<file path="src/rtl/logit_approx_seq_if.sv">
// Handshake bundle for logit_approx_seq: input y channel and output x channel.
// The slave modport is the converter's side of both channels.
interface logit_approx_seq_if;
  logic        in_valid;
  logic        in_ready;
  logic [15:0] in_data;
  logic        out_valid;
  logic        out_ready;
  logic [15:0] out_data;

  modport master (
    output in_valid, in_data, out_ready,
    input  in_ready, out_valid, out_data
  );

  modport slave (
    input  in_valid, in_data, out_ready,
    output in_ready, out_valid, out_data
  );
endinterface

</file>
<file path="src/rtl/logit_approx_seq.sv">
// Q8.8 probability -> signed Q8.8 logit, piecewise-linear log2, iterative normalise.
// Define LOGIT_FAST_NORM_EN for single-cycle normalisation via priority encoder.
module logit_approx_seq #(
  parameter logic [15:0] SAT_POS = 16'h7FFF,
  parameter logic [15:0] SAT_NEG = 16'h8000
) (
  input  logic clk,
  input  logic rst_n,
  input  logic ena,
  logit_approx_seq_if.slave bus,
  output logic busy
);

  typedef enum logic [1:0] {
    IDLE,
    NORM,
    DONE
  } state_t;

  state_t      state_q;
  logic [8:0]  t_q;
  logic [2:0]  n_q;
  logic        side_q;
  logic        out_valid_q;
  logic [15:0] out_data_q;

  logic        sat_neg_d;
  logic        sat_pos_d;
  logic        side_acc_d;
  logic [8:0]  t_acc_d;
  logic [8:0]  t_fin_d;
  logic [2:0]  n_fin_d;
  logic        norm_done_d;
  logic [6:0]  m_d;
  logic [15:0] mag_d;
  logic [15:0] res_d;

  assign bus.in_ready  = ena & (state_q == IDLE);
  assign bus.out_valid = out_valid_q;
  assign bus.out_data  = out_data_q;
  assign busy          = (state_q != IDLE);

  assign sat_neg_d  = bus.in_data[15] | (bus.in_data == 16'h0000);
  assign sat_pos_d  = (bus.in_data >= 16'h0100);
  // y < 1.0 here, so y >= 0.5 is just bit 7
  assign side_acc_d = bus.in_data[7];
  assign t_acc_d    = side_acc_d ? (9'h100 - bus.in_data[8:0])
                                 : bus.in_data[8:0];

`ifdef LOGIT_FAST_NORM_EN
  logic [2:0] s_d;

  always_comb begin
    s_d = 3'd0;
    priority case (1'b1)
      t_q[8], t_q[7], t_q[6]: s_d = 3'd0;
      t_q[5]: s_d = 3'd1;
      t_q[4]: s_d = 3'd2;
      t_q[3]: s_d = 3'd3;
      t_q[2]: s_d = 3'd4;
      t_q[1]: s_d = 3'd5;
      t_q[0]: s_d = 3'd6;
      default: s_d = 3'd0;
    endcase
  end

  assign t_fin_d     = t_q << s_d;
  assign n_fin_d     = s_d;
  assign norm_done_d = 1'b1;
`else
  assign t_fin_d     = t_q;
  assign n_fin_d     = n_q;
  assign norm_done_d = (t_q >= 9'd64);
`endif

  // t is in [64,128] here, so m fits in 7 bits
  assign m_d   = 7'(9'd128 - t_fin_d);
  assign mag_d = {5'b0, n_fin_d, 8'b0}
               + {7'b0, m_d, 2'b0};
  assign res_d = side_q ? mag_d
                        : (~mag_d + 16'd1);

  always_ff @(posedge clk) begin
    if (!rst_n) begin
      state_q     <= IDLE;
      t_q         <= '0;
      n_q         <= '0;
      side_q      <= 1'b0;
      out_valid_q <= 1'b0;
      out_data_q  <= '0;
    end else if (ena) begin
      unique case (state_q)
        IDLE: begin
          if (bus.in_valid) begin
            if (sat_neg_d) begin
              out_data_q  <= SAT_NEG;
              out_valid_q <= 1'b1;
              state_q     <= DONE;
            end else if (sat_pos_d) begin
              out_data_q  <= SAT_POS;
              out_valid_q <= 1'b1;
              state_q     <= DONE;
            end else begin
              side_q  <= side_acc_d;
              t_q     <= t_acc_d;
              n_q     <= 3'd0;
              state_q <= NORM;
            end
          end
        end
        NORM: begin
          if (norm_done_d) begin
            t_q         <= t_fin_d;
            n_q         <= n_fin_d;
            out_data_q  <= res_d;
            out_valid_q <= 1'b1;
            state_q     <= DONE;
          end else begin
            t_q <= t_q << 1;
            n_q <= n_q + 3'd1;
          end
        end
        DONE: begin
          if (bus.out_ready) begin
            out_valid_q <= 1'b0;
            state_q     <= IDLE;
          end
        end
        default: state_q <= IDLE;
      endcase
    end
  end

endmodule

</file>
<file path="src/flat_wrapper.sv">
// flat-port wrapper written by rule: the top's interface ports become plain ports
module logit_approx_seq_flat 
#(
  parameter logic [15:0] SAT_POS = 16'h7FFF,
  parameter logic [15:0] SAT_NEG = 16'h8000
)
  (clk, rst_n, ena, busy, bus_in_valid, bus_in_data, bus_out_ready, bus_in_ready, bus_out_valid, bus_out_data);
  logit_approx_seq_if bus_i ();
  input  logic clk;
  input  logic rst_n;
  input  logic ena;
  output logic busy;
  input wire logic [$bits(bus_i.in_valid)-1:0] bus_in_valid;
  input wire logic [$bits(bus_i.in_data)-1:0] bus_in_data;
  input wire logic [$bits(bus_i.out_ready)-1:0] bus_out_ready;
  output wire logic [$bits(bus_i.in_ready)-1:0] bus_in_ready;
  output wire logic [$bits(bus_i.out_valid)-1:0] bus_out_valid;
  output wire logic [$bits(bus_i.out_data)-1:0] bus_out_data;
  assign bus_i.in_valid = bus_in_valid;
  assign bus_i.in_data = bus_in_data;
  assign bus_i.out_ready = bus_out_ready;
  assign bus_in_ready = bus_i.in_ready;
  assign bus_out_valid = bus_i.out_valid;
  assign bus_out_data = bus_i.out_data;
  logit_approx_seq #(.SAT_POS(SAT_POS), .SAT_NEG(SAT_NEG)) u_core (.clk(clk), .rst_n(rst_n), .ena(ena), .bus(bus_i), .busy(busy));
endmodule
</file>
<file path="config.mk">
export PLATFORM = asap7
export DESIGN_NAME = logit_approx_seq_flat
export DESIGN_NICKNAME = d
export VERILOG_FILES = /design/src/rtl/logit_approx_seq_if.sv /design/src/rtl/logit_approx_seq.sv /design/src/flat_wrapper.sv
export SDC_FILE = /design/constraint.sdc
export NUM_CORES = 1
export LEC_CHECK = 0
export ABC_AREA = 1
export BUFFER_PORTS_ARGS = -buffer_cell BUFx2_ASAP7_75t_R
export CORE_UTILIZATION = 57
export CORNER = BC
export DETAILED_ROUTE_END_ITERATION = 10
export HOLD_SLACK_MARGIN = 5.0
export PLACE_DENSITY = 0.91
export SLEW_MARGIN = 15
export SYNTH_ARGS = -nofsm -noshare
export SYNTH_HDL_FRONTEND = slang
export SYNTH_SLANG_ARGS = --single-unit
</file>
<file path="constraint.sdc">
# times in ps, capacitances in fF
create_clock -name clk -period 275 [get_ports clk]
set_clock_uncertainty 5 [all_clocks]
set_input_delay 27.5 -clock clk [delete_from_list [all_inputs] [get_ports clk]]
set_output_delay 27.5 -clock clk [all_outputs]
set_load 1 [all_outputs]
</file>
# Word level (Yosys, flattened, before mapping)
# Index checks and enable logic that the tools add are counted.
[word_totals]
register_bits = 32
inputBits = 21
out_inout_bits = 19
[classes]
addsub = 5
magnitude_cmp = 2
eq_ne = 9
mux = 29
bitwise_logic = 5
reduce_logical = 10
[op_table]
columns = ["operator", "n"]
rows = [
  ["$mux W16", 5],
  ["$mux W9", 5],
  ["$pmux W16 S2", 1],
  ["$pmux W9 S2", 1],
  ["$add A16 B1 Y16 const B", 1],
  ["$ge A16 B9 Y1 const B", 1],
  ["$logic_not A16 Y1", 1],
  ["$not A16 Y16", 1],
  ["$add A11 B9 Y12", 1],
  ["$mux W3", 4],
  ["$reduce_and A6 Y1", 2],
  ["$mux W2", 5],
  ["$ne A2 B2 Y1 const B", 5],
  ["$reduce_and A5 Y1", 2],
  ["$ge A9 B7 Y1 const B", 1],
  ["$sub A9 B9 Y9 const A", 1],
  ["$sub A1 B7 Y7 const A", 1],
  ["$pmux W2 S3", 1],
  ["$pmux W3 S2", 1],
  ["$mux W1", 5],
  ["$reduce_and A4 Y1", 1],
  ["$reduce_bool A2 Y1", 2],
  ["$add A3 B1 Y3 const B", 1],
  ["$ne A3 B1 Y1 const B", 1],
  ["other kinds (9)", 10],
]

# Logic depth before layout (Yosys ltp)
# Gate-level depths: netlist (run 1).
[depth]
word_depth = 7
depth_mapped = 11
ltp_nobuf = 11

# Worst setup path after synthesis (run 1)
# No wires, ideal clock.
[synth_timing]
kind = "register -> register"
startpoint = "register u_core.state_q[1]"
endpoint = "register u_core.out_data_q[8], in the netlist u_core.bus.out_data[8]"
setup_time_ps = 15.1
t_arrival_ps = 209.2
slack_ps = 45.7
stages_incl_launch_ff = 11
path_buffers = 0
period_less_slack_ps = 229.3
cell_sequence = "DFFHQNx1 INVx4 NOR2x2 INVx4 OR4x1 NAND2x2 NOR2x1 OAI21x1 NOR2x2 OA21x2 NOR2x2"
[synth_between]
elab_chain_len = 3
elab_cells_between_ends = 8
[synth_rtl]
columns = ["item", "line_no", "source"]
rows = [
  ["start: declaration", "logit_approx_seq.sv:20", "state_t state_q;"],
  ["start signal: assignment", "logit_approx_seq.sv:85", "state_q <= IDLE;"],
  ["start signal: assignment", "logit_approx_seq.sv:98", "state_q <= DONE;"],
  ["start signal: assignment", "logit_approx_seq.sv:102", "state_q <= DONE;"],
  ["$eq A2 B1 Y1 or $logic_not A2 Y1 (tied branches)", "logit_approx_seq.sv:92", "unique case (state_q)"],
  ["$ne A2 B1 Y1 (no line), or another cell as far along", "--", ""],
  ["$reduce_and A5 Y1 (no line)", "--", ""],
  ["end signal: assignment", "logit_approx_seq.sv:115", "out_data_q <= res_d;"],
  ["end: declaration", "logit_approx_seq.sv:25", "logic [15:0] out_data_q;"],
]
# Several ways; a longest one is shown, not always the timed one.
# A chain may end at the register's enable or synchronous reset.

# Worst setup path in the final report (run 1)
[layout_timing]
startpoint = "register u_core.state_q[0]"
endpoint = "register u_core.out_data_q[5], in the netlist u_core.bus.out_data[5]"
# The elaborated chain is that of the path after synthesis.

==> flow_summary.html, run 1 <==
<table>
<tr><th>Metric</th><th>Value</th></tr>
<tr><th colspan="2">Layout</th></tr>
<tr><td>Fraction of final layout cells with drive strength greater than 1</td><td>between 20 and 30%</td></tr>
<tr><td>Fill cell total of the finished layout</td><td>~290</td></tr>
<tr><td>Layout Area Growth over Synthesis</td><td>14.4%</td></tr>
<tr><td>Multi-input combinational cell area</td><td>approximately 19 um^2</td></tr>
<tr><td>Post-route standard cell area excluding fillers</td><td>around 35 um^2</td></tr>
<tr><td>ANT cells</td><td>0</td></tr>
<tr><td>Sequential cell area</td><td>around 8.5 um^2</td></tr>
<tr><td>Nets@finish</td><td>roughly 340</td></tr>
<tr><th colspan="2">Clocking</th></tr>
<tr><td>TritonCTS buffer count</td><td>5</td></tr>
<tr><td>Number of levels the H-tree was split into</td><td>2</td></tr>
<tr><td>Clock tree from TritonCTS</td><td>done</td></tr>
<tr><td>Clock Latency Late Sink</td><td>~37 ps</td></tr>
<tr><td>Count of cells resized by post-cts repair</td><td>0</td></tr>
<tr><td>Maximum root-to-sink buffer count</td><td>2</td></tr>
<tr><td>Root cell of the clock tree</td><td>BUFx2_ASAP7_75t_R</td></tr>
<tr><td>Clock-pin transition on the worst setup and hold timing paths</td><td>about 21 ps</td></tr>
<tr><td>Number of buffers added to fix hold violations after cts</td><td>1</td></tr>
<tr><td>Number of buffers inserted to repair setup after CTS</td><td>0</td></tr>
<tr><td>Sinks on Clock Net</td><td>29</td></tr>
<tr><th colspan="2">Floorplanning</th></tr>
<tr><td>Die Span Y</td><td>roughly 9.4 um</td></tr>
<tr><td>CORE AREA</td><td>approximately 54 um^2</td></tr>
<tr><td>Die Footprint</td><td>87.8 um^2</td></tr>
<tr><td>Core Rows</td><td>27</td></tr>
<tr><td>IO Count</td><td>40</td></tr>
<tr><td>Width of the chip</td><td>9.37 um</td></tr>
<tr><td>Initial Utilization</td><td>57.9%</td></tr>
<tr><th colspan="2">Global route</th></tr>
<tr><td>Sum of overflow across all layers after global routing</td><td>0</td></tr>
<tr><td>Number of global-route vias before repair</td><td>around 2200</td></tr>
<tr><td>Largest net degree at the start of global routing</td><td>17</td></tr>
<tr><td>Wire length of the first global-routing pass</td><td>963 um</td></tr>
<tr><td>GR Util All Layers</td><td>~8.4%</td></tr>
<tr><th colspan="2">Drt</th></tr>
<tr><td>Number of nets with antenna violations after routing</td><td>0</td></tr>
<tr><td>DRC violation total after the first TritonRoute iteration</td><td>around 50</td></tr>
<tr><td>DRT Pass-1 Iters</td><td>3</td></tr>
<tr><td>Routed wire length per instance</td><td>between 1.5 and 2 um</td></tr>
<tr><td>DRC Markers</td><td>0</td></tr>
<tr><td>M3 WL post-DR</td><td>274 um</td></tr>
<tr><td>Via count</td><td>approximately 2300</td></tr>
<tr><td>WL final</td><td>~560 um</td></tr>
<tr><td>Amount of wire on M4 after detailed routing</td><td>~73 um</td></tr>
<tr><td>M2 layer wirelength in the final routing</td><td>203 um</td></tr>
<tr><td>Via-to-Cell Ratio</td><td>between 6 and 7</td></tr>
<tr><th colspan="2">Worst setup path</th></tr>
<tr><td>Biggest cell delay along the critical path</td><td>~57 ps</td></tr>
<tr><td>Worst path arrival time</td><td>~270 ps</td></tr>
<tr><td>Critical path type</td><td>reg -&gt; reg</td></tr>
<tr><td>Highest fanout seen on the critical path</td><td>16</td></tr>
<tr><td>Required arrival time at the worst endpoint</td><td>around 300 ps</td></tr>
<tr><td>Crit path capture type</td><td>flip-flop</td></tr>
<tr><td>CP cell instances</td><td>NOR2x2, INVx4, OR4x1, NAND2x2, NOR2x1, OAI21x1, BUFx3, AO21x1, AOI21x1</td></tr>
<tr><td>Cell with the largest stage delay on the worst path</td><td>DFFHQNx1_ASAP7_75t_R</td></tr>
<tr><td>Launching element type of the critical path</td><td>flip-flop</td></tr>
<tr><td>Crit path max-delay family</td><td>simple AND/OR/NAND/NOR gates</td></tr>
<tr><td>Worst R2R Setup Slack</td><td>approximately 26 ps</td></tr>
<tr><td>Crit path buffers/inverters</td><td>2</td></tr>
<tr><th colspan="2">Outcome</th></tr>
<tr><td>Run status</td><td>completed</td></tr>
<tr><th colspan="2">Timing</th></tr>
<tr><td>Final setup margin</td><td>around 26 ps</td></tr>
<tr><td>Final period demand of the worst path</td><td>around 250 ps</td></tr>
<tr><td>Achievable clock frequency</td><td>slightly above 4000 MHz</td></tr>
<tr><td>Final hold violation count</td><td>0</td></tr>
<tr><td>Slew margin rel.</td><td>69.0%</td></tr>
<tr><td>Worst Max-Slew Pin Slew</td><td>99.3 ps</td></tr>
<tr><td>Count of pins over their slew limit</td><td>0</td></tr>
<tr><td>Post-Route Setup TNS</td><td>0 ps</td></tr>
<tr><td>Setup violations, final</td><td>0</td></tr>
<tr><td>Unrepaired setup endpoints after global routing</td><td>false</td></tr>
<tr><td>Tcrit/Tclk final</td><td>roughly nine tenths</td></tr>
<tr><th colspan="2">Logic synthesis</th></tr>
<tr><td>Total standard cell area after synthesis</td><td>just over 30 um^2</td></tr>
<tr><td>Fraction of synthesized cell area taken by the top area cell type</td><td>between 20% and 30%</td></tr>
<tr><td>Yosys reg bits</td><td>29</td></tr>
<tr><td>Synthesized netlist cell count</td><td>approximately 280</td></tr>
<tr><td>Average instance area after synthesis</td><td>about 0.11 um^2</td></tr>
<tr><td>Number of distinct library cells after synthesis</td><td>27</td></tr>
<tr><td>Ys Warns</td><td>1</td></tr>
<tr><td>Nets in the synthesized netlist</td><td>297</td></tr>
<tr><td>Cell type with the highest aggregate area in the netlist</td><td>DFFHQNx1_ASAP7_75t_R</td></tr>
<tr><td>Dominant cells by area after synthesis</td><td>DFFHQNx1_ASAP7_75t_R, AOI21x1_ASAP7_75t_R, AO21x1_ASAP7_75t_R</td></tr>
<tr><td>Fraction of the yosys area taken by sequential cells</td><td>between 20% and 30%</td></tr>
<tr><th colspan="2">Placed design</th></tr>
<tr><td>Worst-case setup slack after placement</td><td>between 20 and 30 ps</td></tr>
<tr><td>HPWL after detailed placement</td><td>roughly 460 um</td></tr>
<tr><td>Post-place instance area</td><td>between 30 and 40 um^2</td></tr>
<tr><td>Count of port buffers added during placement</td><td>39</td></tr>
<tr><td>Global placer's final weighted congestion</td><td>between 0.5 and 0.6</td></tr>
<tr><th colspan="2">Hold path</th></tr>
<tr><td>Worst hold path class</td><td>in -&gt; reg</td></tr>
<tr><th colspan="2">Power and ir drop</th></tr>
<tr><td>VDD IR-drop max</td><td>around 0.0018 V</td></tr>
<tr><td>LEAKAGE</td><td>about 22 nW</td></tr>
<tr><td>Power density of the placed cells</td><td>approximately 9600 nW/um^2</td></tr>
<tr><th colspan="2">Job</th></tr>
<tr><td>Count of maximum capacitance violations</td><td>0</td></tr>
</table>
## power by group
part | leakage, nW | internal (mW) | switching [mW]
Sequential | 4.75 | 0.167 | 0.00341
Clock | 0.348 | 0.0382 | 0.0549
Combinational | 16.8 | 0.0349 | 0.0404
Total | 21.9 | 0.240 | 0.0988
## tightest hold or removal path, delay by kind of cell
kind	cells	cell delay, ps
and+or+nand+nor	1	11
buffers and inverters	2	24
## metrics by stage
step | util, % | hold slack, ps | cells | power [mW]
6_report | 66.2 | 8.84 | 371 | 0.339
5_1_grt | 66.2 | 6.81 | 371 | 0.348
4_1_cts | 66.2 | 7.86 | 371 | 0.340
3_5_place_dp | 65.0 | 35.7 | 362 | 0.252
3_3_place_gp | 65.0 | 35.1 | 362 | 0.251
2_1_floorplan | - | 22.5 | 276 | 0.232
## cell usage in the layout (no fill, tap or decap)
| cell | count |
|---|---|
| INVx2_ASAP7_75t_R | 1 |
| INVx4_ASAP7_75t_R | 3 |
| NOR2x2_ASAP7_75t_R | 3 |
| BUFx3_ASAP7_75t_R | 6 |
| OR4x1_ASAP7_75t_R | 7 |
| NAND2x1_ASAP7_75t_R | 34 |
| AND3x1_ASAP7_75t_R | 12 |
| DFFHQNx1_ASAP7_75t_R | 29 |
| XOR2x2_ASAP7_75t_R | 9 |
| BUFx2_ASAP7_75t_R | 48 |
| XNOR2x2_ASAP7_75t_R | 2 |
| OA21x2_ASAP7_75t_R | 7 |
| NAND2x2_ASAP7_75t_R | 1 |
| AOI211x1_ASAP7_75t_R | 1 |
| OR5x1_ASAP7_75t_R | 1 |
| AND2x2_ASAP7_75t_R | 7 |
| AOI21x1_ASAP7_75t_R | 29 |
| AND2x4_ASAP7_75t_R | 1 |
| NOR2x1_ASAP7_75t_R | 14 |
| INVx1_ASAP7_75t_R | 47 |
| AO32x1_ASAP7_75t_R | 1 |
| OAI21x1_ASAP7_75t_R | 12 |
| NAND3x1_ASAP7_75t_R | 4 |
| AND4x1_ASAP7_75t_R | 1 |
| AO21x1_ASAP7_75t_R | 36 |
| NOR3x1_ASAP7_75t_R | 1 |
## worst paths after layout
kind                                              from                     end  depth (start not counted)
worst min-delay path                             rst_n           u_core.side_q                          3
worst max-delay path                 u_core.state_q[0]  u_core.bus.out_data[5]                          9
worst min register to register  u_core.bus.out_data[1]  u_core.bus.out_data[1]                          1
worst max register to register       u_core.state_q[0]  u_core.bus.out_data[5]                          9
## final cells by class
cell class	count	area share, %
Clock buffer	8	1.64
Inverter	51	6.70
Multi-Input combinational cell	183	53.7
Sequential cell	29	23.8
Tap cell	54	4.44
Timing Repair Buffer	46	9.70
## layer usage
metal | global-route usage [%] | part of all wire (%)
M7 | 0 | 0
M6 | 0 | 0
M5 | 1.91 | 1.6
M4 | 4.36 | 13
M3 | 16.9 | 49
M2 | 17.4 | 36
## registers in the layout (all words and copies together) (netlist names)
signal / cells
u_core.state_q: 2
u_core.side_q: 1
u_core.bus.out_valid: 1
u_core.n_fin_d: 3
u_core.bus.out_data: 13
u_core.t_fin_d: 9
## cells by family after synthesis
logic type,count (synthesis),synth area share [%]
and+or+nand+nor,86,26.9
xor gates and xnor gates,11,5.69
AOI/OAI and AO/OA,86,28.8
DFF,29,27.3
buffers and inverters,64,11.3
## cells in the mapped netlist (all sizes together)
master,count
NAND2,35
OR5,1
INV,51
AND3,12
XOR2,9
XNOR2,2
AND2,8
OR4,7
AOI211,1
NOR3,1
AO32,1
AOI21,29
BUF,13
NAND3,4
DFFHQN,29
OAI21,12
AND4,1
OA21,7
NOR2,17
AO21,36
(Power assumes the default switching activity.)
==> inputs of run 2 (changes only) <==
--- a/config.mk
+++ b/config.mk
@@ -11,6 +11,7 @@
 export CORNER = BC
 export DETAILED_ROUTE_END_ITERATION = 10
 export HOLD_SLACK_MARGIN = 5.0
+export MAX_ROUTING_LAYER = M5
 export PLACE_DENSITY = 0.91
 export SLEW_MARGIN = 15
 export SYNTH_ARGS = -nofsm -noshare
==> run 2 against run 1 <==
Critical path depth is the same. Largest power group unchanged. Die area is the same. Combinational power is essentially flat. Critical path type unchanged.
==> flow_summary.html, run 2 (synthesis gave the netlist of run 1 again) <==
<table>
<tr><th>Metric</th><th>Value</th></tr>
<tr><th colspan="2">Worst setup path</th></tr>
<tr><td>Crit path capture type</td><td>flip-flop</td></tr>
<tr><td>Required arrival time at the worst endpoint</td><td>a little under 300 ps</td></tr>
<tr><td>Critical path type</td><td>reg -&gt; reg</td></tr>
<tr><td>Highest fanout seen on the critical path</td><td>16</td></tr>
<tr><td>Launching element type of the critical path</td><td>flip-flop</td></tr>
<tr><td>Worst R2R Setup Slack</td><td>~22 ps</td></tr>
<tr><td>Worst path arrival time</td><td>about 270 ps</td></tr>
<tr><th colspan="2">Global route</th></tr>
<tr><td>Wire length of the first global-routing pass</td><td>around 950 um</td></tr>
<tr><td>Number of global-route vias before repair</td><td>around 2200</td></tr>
<tr><td>Sum of overflow across all layers after global routing</td><td>0</td></tr>
<tr><td>GR Util All Layers</td><td>about 11%</td></tr>
<tr><td>Largest net degree at the start of global routing</td><td>17</td></tr>
<tr><th colspan="2">Clocking</th></tr>
<tr><td>Number of buffers added to fix hold violations after cts</td><td>1</td></tr>
<tr><td>Number of levels the H-tree was split into</td><td>2</td></tr>
<tr><td>Clock Latency Late Sink</td><td>between 30 and 40 ps</td></tr>
<tr><td>Count of cells resized by post-cts repair</td><td>0</td></tr>
<tr><td>Clock tree from TritonCTS</td><td>done</td></tr>
<tr><td>TritonCTS buffer count</td><td>5</td></tr>
<tr><td>Root cell of the clock tree</td><td>BUFx2_ASAP7_75t_R</td></tr>
<tr><td>Maximum root-to-sink buffer count</td><td>2</td></tr>
<tr><td>Clock-pin transition on the worst setup and hold timing paths</td><td>between 20 and 25 ps</td></tr>
<tr><td>Number of buffers inserted to repair setup after CTS</td><td>0</td></tr>
<tr><td>Sinks on Clock Net</td><td>29</td></tr>
<tr><th colspan="2">Timing</th></tr>
<tr><td>Final hold violation count</td><td>0</td></tr>
<tr><td>Hold Worst Slack</td><td>9.12 ps</td></tr>
<tr><td>Post-Route Setup TNS</td><td>0 ps</td></tr>
<tr><td>Tcrit/Tclk final</td><td>between 90 and 100%</td></tr>
<tr><td>Slew margin rel.</td><td>between 60% and 70%</td></tr>
<tr><td>Achievable clock frequency</td><td>around 4000 MHz</td></tr>
<tr><td>Count of pins over their slew limit</td><td>0</td></tr>
<tr><td>Unrepaired setup endpoints after global routing</td><td>false</td></tr>
<tr><td>Final period demand of the worst path</td><td>between 200 and 300 ps</td></tr>
<tr><td>Setup violations, final</td><td>0</td></tr>
<tr><td>Worst Max-Slew Pin Slew</td><td>roughly 100 ps</td></tr>
<tr><th colspan="2">Placed design</th></tr>
<tr><td>Count of port buffers added during placement</td><td>39</td></tr>
<tr><td>HPWL after detailed placement</td><td>approximately 460 um</td></tr>
<tr><td>Global placer's final weighted congestion</td><td>slightly below 0.6</td></tr>
<tr><td>Post-place instance area</td><td>roughly 35 um^2</td></tr>
<tr><th colspan="2">Drt</th></tr>
<tr><td>Via-to-Cell Ratio</td><td>just over 6</td></tr>
<tr><td>Number of nets with antenna violations after routing</td><td>0</td></tr>
<tr><td>M2 layer wirelength in the final routing</td><td>220 um</td></tr>
<tr><td>Amount of wire on M4 after detailed routing</td><td>roughly 57 um</td></tr>
<tr><td>DRC violation total after the first TritonRoute iteration</td><td>34</td></tr>
<tr><td>DRT Pass-1 Iters</td><td>4</td></tr>
<tr><td>WL final</td><td>approximately 550 um</td></tr>
<tr><td>M3 WL post-DR</td><td>between 200 and 300 um</td></tr>
<tr><td>Routed wire length per instance</td><td>around 1.5 um</td></tr>
<tr><td>Via count</td><td>2314</td></tr>
<tr><td>DRC Markers</td><td>0</td></tr>
<tr><th colspan="2">Floorplanning</th></tr>
<tr><td>CORE AREA</td><td>53.5 um^2</td></tr>
<tr><td>Width of the chip</td><td>about 9.4 um</td></tr>
<tr><td>Die Span Y</td><td>9.37 um</td></tr>
<tr><td>Initial Utilization</td><td>57.9%</td></tr>
<tr><td>IO Count</td><td>40</td></tr>
<tr><td>Die Footprint</td><td>87.8 um^2</td></tr>
<tr><td>Core Rows</td><td>27</td></tr>
<tr><th colspan="2">Layout</th></tr>
<tr><td>Post-route standard cell area excluding fillers</td><td>roughly 36 um^2</td></tr>
<tr><td>Layout Area Growth over Synthesis</td><td>15.5%</td></tr>
<tr><td>Max FFs per register</td><td>13</td></tr>
<tr><td>ANT cells</td><td>0</td></tr>
<tr><td>Fill cell total of the finished layout</td><td>260</td></tr>
<tr><td>Fraction of final layout cells with drive strength greater than 1</td><td>27.8%</td></tr>
<tr><td>Commonest non-fill, non-tap cell in the layout</td><td>INVx1_ASAP7_75t_R</td></tr>
<tr><td>Nets@finish</td><td>between 300 and 400</td></tr>
<tr><td>Top library cells by usage in the layout, fill and taps aside</td><td>INVx1_ASAP7_75t_R, BUFx2_ASAP7_75t_R, AO21x1_ASAP7_75t_R</td></tr>
<tr><th colspan="2">Outcome</th></tr>
<tr><td>Run status</td><td>completed</td></tr>
<tr><th colspan="2">Power and ir drop</th></tr>
<tr><td>Clk network pwr share</td><td>about 36%</td></tr>
<tr><td>VDD IR-drop max</td><td>around 0.0027 V</td></tr>
<tr><td>Combinational fraction of design power</td><td>about a fifth</td></tr>
<tr><td>Share of power burned in registers</td><td>between 40% and 50%</td></tr>
<tr><td>Switching share of power</td><td>26.6%</td></tr>
<tr><td>Total internal power</td><td>around 0.28 mW</td></tr>
<tr><td>Power density of the placed cells</td><td>between 10000 and 15000 nW/um^2</td></tr>
<tr><td>LEAKAGE</td><td>about 22 nW</td></tr>
<tr><td>Net Sw Power</td><td>0.102 mW</td></tr>
<tr><td>Total chip power</td><td>~0.38 mW</td></tr>
<tr><th colspan="2">Job</th></tr>
<tr><td>Count of maximum capacitance violations</td><td>0</td></tr>
<tr><th colspan="2">Hold path</th></tr>
<tr><td>Worst hold path class</td><td>in -&gt; reg</td></tr>
</table>
run 2: changes by cell type in the layout (fill, tap and decap cells not counted):
cell,before,now
BUFx12_ASAP7_75t_R,0,2
BUFx2_ASAP7_75t_R,48,46
run 2: area by class of cell:
| cell class | count | area (um^2) | share of cell area, % |
|---|---|---|---|
| sequential | 29 | 8.46 | 23.6 |
| inverter | 51 | 2.38 | 6.64 |
| multi-input combinational | 183 | 19.0 | 53.2 |
| clock buffer | 8 | 0.904 | 2.53 |
| tap | 54 | 1.57 | 4.40 |
| timing repair buffer | 46 | 3.44 | 9.62 |
run 2: critical path, stage by stage (launching register included):
cell and delay [ps]:
DFFHQNx1_ASAP7_75t_R 58, NOR2x2_ASAP7_75t_R 26, INVx4_ASAP7_75t_R 20, OR4x1_ASAP7_75t_R 23
NAND2x2_ASAP7_75t_R 9, NOR2x1_ASAP7_75t_R 10, OAI21x1_ASAP7_75t_R 21, BUFx3_ASAP7_75t_R 31
AO21x1_ASAP7_75t_R 22, AOI21x1_ASAP7_75t_R 10
run 2: worst paths after layout:
path / start / to / cells past startpoint
setup reg to reg: u_core.state_q[0] / u_core.bus.out_data[6] / 9
hold / removal: rst_n / u_core.side_q / 3
setup / recovery: u_core.state_q[0] / u_core.bus.out_data[6] / 9
hold reg to reg: u_core.bus.out_data[1] / u_core.bus.out_data[1] / 1
run 2: routing by layer:
metal  global-route usage [%]  part of all wire (%)  vias to the layer above
M3                       16.4                    48                      107
M4                       3.19                    10                       12
M7                          -                     0                        -
M2                       18.8                    40                     1227
M6                          -                     0                        0
M1                          -                     -                      968
M5                       1.67                   1.4                        0
run 2: metrics by stage:
| step | cells | utilization (%) | setup slack [ps] |
|---|---|---|---|
| 2_1_floorplan | 276 | - | 45.7 |
| 3_3_place_gp | 362 | 65.0 | 31.3 |
| 3_5_place_dp | 362 | 65.0 | 27.6 |
| 4_1_cts | 371 | 66.8 | 28.4 |
| 5_1_grt | 371 | 66.8 | 19.4 |
| 6_report | 371 | 66.8 | 22.4 |
run 2: power groups by stage:
stage,registers [mW],logic (mW),clock network [mW]
final,0.170,0.0752,0.136
after floorplan,0.176,0.0560,0
after global placement,0.177,0.0744,0
after global routing,0.171,0.0787,0.141
after detailed placement,0.177,0.0751,0
after CTS,0.170,0.0755,0.136
==> inputs of run 3 (changes only) <==
--- a/config.mk
+++ b/config.mk
@@ -12,7 +12,7 @@
 export DETAILED_ROUTE_END_ITERATION = 10
 export HOLD_SLACK_MARGIN = 5.0
 export MAX_ROUTING_LAYER = M5
-export PLACE_DENSITY = 0.91
+export PLACE_DENSITY = 0.81
 export SLEW_MARGIN = 15
 export SYNTH_ARGS = -nofsm -noshare
 export SYNTH_HDL_FRONTEND = slang
==> run 3 against run 2 <==
Hold slack worse by 0.93 ps. Critical path depth up 1. Wire length down 0.90%. Critical path type unchanged. Largest cell class unchanged. Largest power group unchanged.
==> flow_summary.html, run 3 (synthesis gave the netlist of run 1 again) <==
<table>
<tr><th>Metric</th><th>Value</th></tr>
<tr><th colspan="2">Outcome</th></tr>
<tr><td>Run status</td><td>completed</td></tr>
<tr><th colspan="2">Worst setup path</th></tr>
<tr><td>Worst path arrival time</td><td>roughly 280 ps</td></tr>
<tr><td>Launching element of the worst setup path</td><td>u_core.state_q[1]</td></tr>
<tr><td>Critical path's most frequent cell</td><td>NOR2x2_ASAP7_75t_R</td></tr>
<tr><td>Required arrival time at the worst endpoint</td><td>around 300 ps</td></tr>
<tr><td>Critical R2R Launch</td><td>u_core.state_q[1]</td></tr>
<tr><td>Biggest cell delay along the critical path</td><td>about 60 ps</td></tr>
<tr><td>Crit path capture type</td><td>flip-flop</td></tr>
<tr><td>Endpoint of the lowest-slack register-to-register path</td><td>u_core.bus.out_data[8]</td></tr>
<tr><td>Critical path type</td><td>reg -&gt; reg</td></tr>
<tr><td>CP cell instances</td><td>INVx4, NOR2x2, INVx4, OR4x1, NAND2x2, NOR2x1, OAI21x1, NOR2x2, OA21x2, NOR2x2</td></tr>
<tr><td>Highest fanout seen on the critical path</td><td>16</td></tr>
<tr><td>R2R depth</td><td>10</td></tr>
<tr><td>Cell with the largest stage delay on the worst path</td><td>DFFHQNx1_ASAP7_75t_R</td></tr>
<tr><td>Launching element type of the critical path</td><td>flip-flop</td></tr>
<tr><td>Worst R2R Setup Slack</td><td>~16 ps</td></tr>
<tr><td>Timing endpoint of the critical path</td><td>u_core.bus.out_data[8]</td></tr>
<tr><th colspan="2">Global route</th></tr>
<tr><td>Wire length of the first global-routing pass</td><td>938 um</td></tr>
<tr><td>Largest net degree at the start of global routing</td><td>21</td></tr>
<tr><td>Number of global-route vias before repair</td><td>approximately 2200</td></tr>
<tr><td>GR Util All Layers</td><td>~11%</td></tr>
<tr><td>Sum of overflow across all layers after global routing</td><td>0</td></tr>
<tr><th colspan="2">Power and ir drop</th></tr>
<tr><td>LEAKAGE</td><td>22.0 nW</td></tr>
<tr><td>Power density of the placed cells</td><td>around 10000 nW/um^2</td></tr>
<tr><td>VDD IR-drop max</td><td>0.00253 V</td></tr>
<tr><td>Total chip power</td><td>between 0.3 and 0.4 mW</td></tr>
<tr><th colspan="2">Timing</th></tr>
<tr><td>Final period demand of the worst path</td><td>between 200 and 300 ps</td></tr>
<tr><td>Achievable clock frequency</td><td>3860 MHz</td></tr>
<tr><td>Post-Route Setup TNS</td><td>0 ps</td></tr>
<tr><td>Slew margin rel.</td><td>53.5%</td></tr>
<tr><td>Count of pins over their slew limit</td><td>0</td></tr>
<tr><td>Final setup margin</td><td>about 16 ps</td></tr>
<tr><td>Tcrit/Tclk final</td><td>a little over nine tenths</td></tr>
<tr><td>Final hold violation count</td><td>0</td></tr>
<tr><td>Unrepaired setup endpoints after global routing</td><td>false</td></tr>
<tr><td>Setup violations, final</td><td>0</td></tr>
<tr><td>Worst Max-Slew Pin Slew</td><td>149 ps</td></tr>
<tr><th colspan="2">Clocking</th></tr>
<tr><td>Count of cells resized by post-cts repair</td><td>0</td></tr>
<tr><td>TritonCTS buffer count</td><td>5</td></tr>
<tr><td>Clock Latency Late Sink</td><td>about 38 ps</td></tr>
<tr><td>Root cell of the clock tree</td><td>BUFx2_ASAP7_75t_R</td></tr>
<tr><td>Maximum root-to-sink buffer count</td><td>2</td></tr>
<tr><td>Number of levels the H-tree was split into</td><td>2</td></tr>
<tr><td>Clock-pin transition on the worst setup and hold timing paths</td><td>23 ps</td></tr>
<tr><td>Sinks on Clock Net</td><td>29</td></tr>
<tr><td>Number of buffers added to fix hold violations after cts</td><td>1</td></tr>
<tr><td>Number of buffers inserted to repair setup after CTS</td><td>0</td></tr>
<tr><td>Clock tree from TritonCTS</td><td>done</td></tr>
<tr><th colspan="2">Drt</th></tr>
<tr><td>Via-to-Cell Ratio</td><td>about 6.2</td></tr>
<tr><td>DRC violation total after the first TritonRoute iteration</td><td>25</td></tr>
<tr><td>DRT Pass-1 Iters</td><td>2</td></tr>
<tr><td>Via count</td><td>approximately 2300</td></tr>
<tr><td>WL final</td><td>roughly 550 um</td></tr>
<tr><td>Number of nets with antenna violations after routing</td><td>0</td></tr>
<tr><td>DRC Markers</td><td>0</td></tr>
<tr><td>Routed wire length per instance</td><td>approximately 1.5 um</td></tr>
<tr><th colspan="2">Placed design</th></tr>
<tr><td>Worst-case setup slack after placement</td><td>~17 ps</td></tr>
<tr><td>HPWL after detailed placement</td><td>between 400 and 500 um</td></tr>
<tr><td>Count of port buffers added during placement</td><td>39</td></tr>
<tr><td>Global placer's final weighted congestion</td><td>0.544</td></tr>
<tr><th colspan="2">Layout</th></tr>
<tr><td>ANT cells</td><td>0</td></tr>
<tr><td>Layout Area Growth over Synthesis</td><td>14.7%</td></tr>
<tr><td>Commonest non-fill, non-tap cell in the layout</td><td>INVx1_ASAP7_75t_R</td></tr>
<tr><td>Final design utilization</td><td>between 60% and 70%</td></tr>
<tr><td>Fraction of final layout cells with drive strength greater than 1</td><td>a little over a quarter</td></tr>
<tr><td>Nets@finish</td><td>approximately 340</td></tr>
<tr><td>Top library cells by usage in the layout, fill and taps aside</td><td>INVx1_ASAP7_75t_R, BUFx2_ASAP7_75t_R, AO21x1_ASAP7_75t_R</td></tr>
<tr><td>Max FFs per register</td><td>13</td></tr>
<tr><th colspan="2">Floorplanning</th></tr>
<tr><td>Core Rows</td><td>27</td></tr>
<tr><td>Width of the chip</td><td>9.37 um</td></tr>
<tr><td>Die Footprint</td><td>just under 90 um^2</td></tr>
<tr><td>Die Span Y</td><td>between 9 and 10 um</td></tr>
<tr><td>Initial Utilization</td><td>57.9%</td></tr>
<tr><td>CORE AREA</td><td>roughly 54 um^2</td></tr>
<tr><td>IO Count</td><td>40</td></tr>
<tr><th colspan="2">Hold path</th></tr>
<tr><td>Worst hold path class</td><td>in -&gt; reg</td></tr>
<tr><td>Number of cells on the worst hold path</td><td>3</td></tr>
<tr><th colspan="2">Job</th></tr>
<tr><td>Count of maximum capacitance violations</td><td>0</td></tr>
</table>
run 3: routing by layer:
| metal | up-vias | global-route usage [%] | wire, um |
|---|---|---|---|
| M7 | - | - | 0 |
| M3 | 124 | 16.5 | 265 |
| M1 | 964 | - | - |
| M6 | 0 | - | 0 |
| M4 | 9 | 2.72 | 49 |
| M2 | 1178 | 18.5 | 223 |
| M5 | 0 | 2.31 | 10 |
run 3: layout make-up:
cell class / instances / area [um^2]
multi-input combinational: 183 / 19.0
fill: 283 / 18.0
sequential: 29 / 8.46
timing repair buffer: 44 / 3.27
inverter: 51 / 2.38
tap: 54 / 1.57
clock buffer: 8 / 0.831
run 3: worst min path at each step:
stage                                  from                end  slack (ps)
after detailed placement  u_core.t_fin_d[8]  u_core.t_fin_d[8]          36
after global routing                  rst_n      u_core.side_q           6
after CTS                             rst_n      u_core.side_q           8
after floorplan                       rst_n      u_core.side_q          23
after global placement    u_core.t_fin_d[8]  u_core.t_fin_d[8]          35
final                                 rst_n      u_core.side_q           8
run 3: worst max-delay path, delay by kind of cell, from the launching register on:
family,cells,cell delay (ps)
flip-flops,1,58
buffers and inverters,2,29
AO/OA/AOI/OAI,2,39
AND/OR/NAND/NOR,6,115
run 3: per-stage QoR:
stage	cells	instance area [um^2]	hold WS (ps)
2_1_floorplan	276	31.0	22.5
3_3_place_gp	360	34.6	35.3
3_5_place_dp	360	34.6	35.7
4_1_cts	369	35.5	7.78
5_1_grt	369	35.5	5.94
6_report	369	35.5	8.19
run 3: report_power, final:
| group | internal (mW) | total, mW | switching [mW] |
|---|---|---|---|
| sequential | 0.167 | 0.171 | 0.00390 |
| clock | 0.0662 | 0.124 | 0.0580 |
| combinational | 0.0344 | 0.0741 | 0.0396 |
| total | 0.267 | 0.369 | 0.102 |
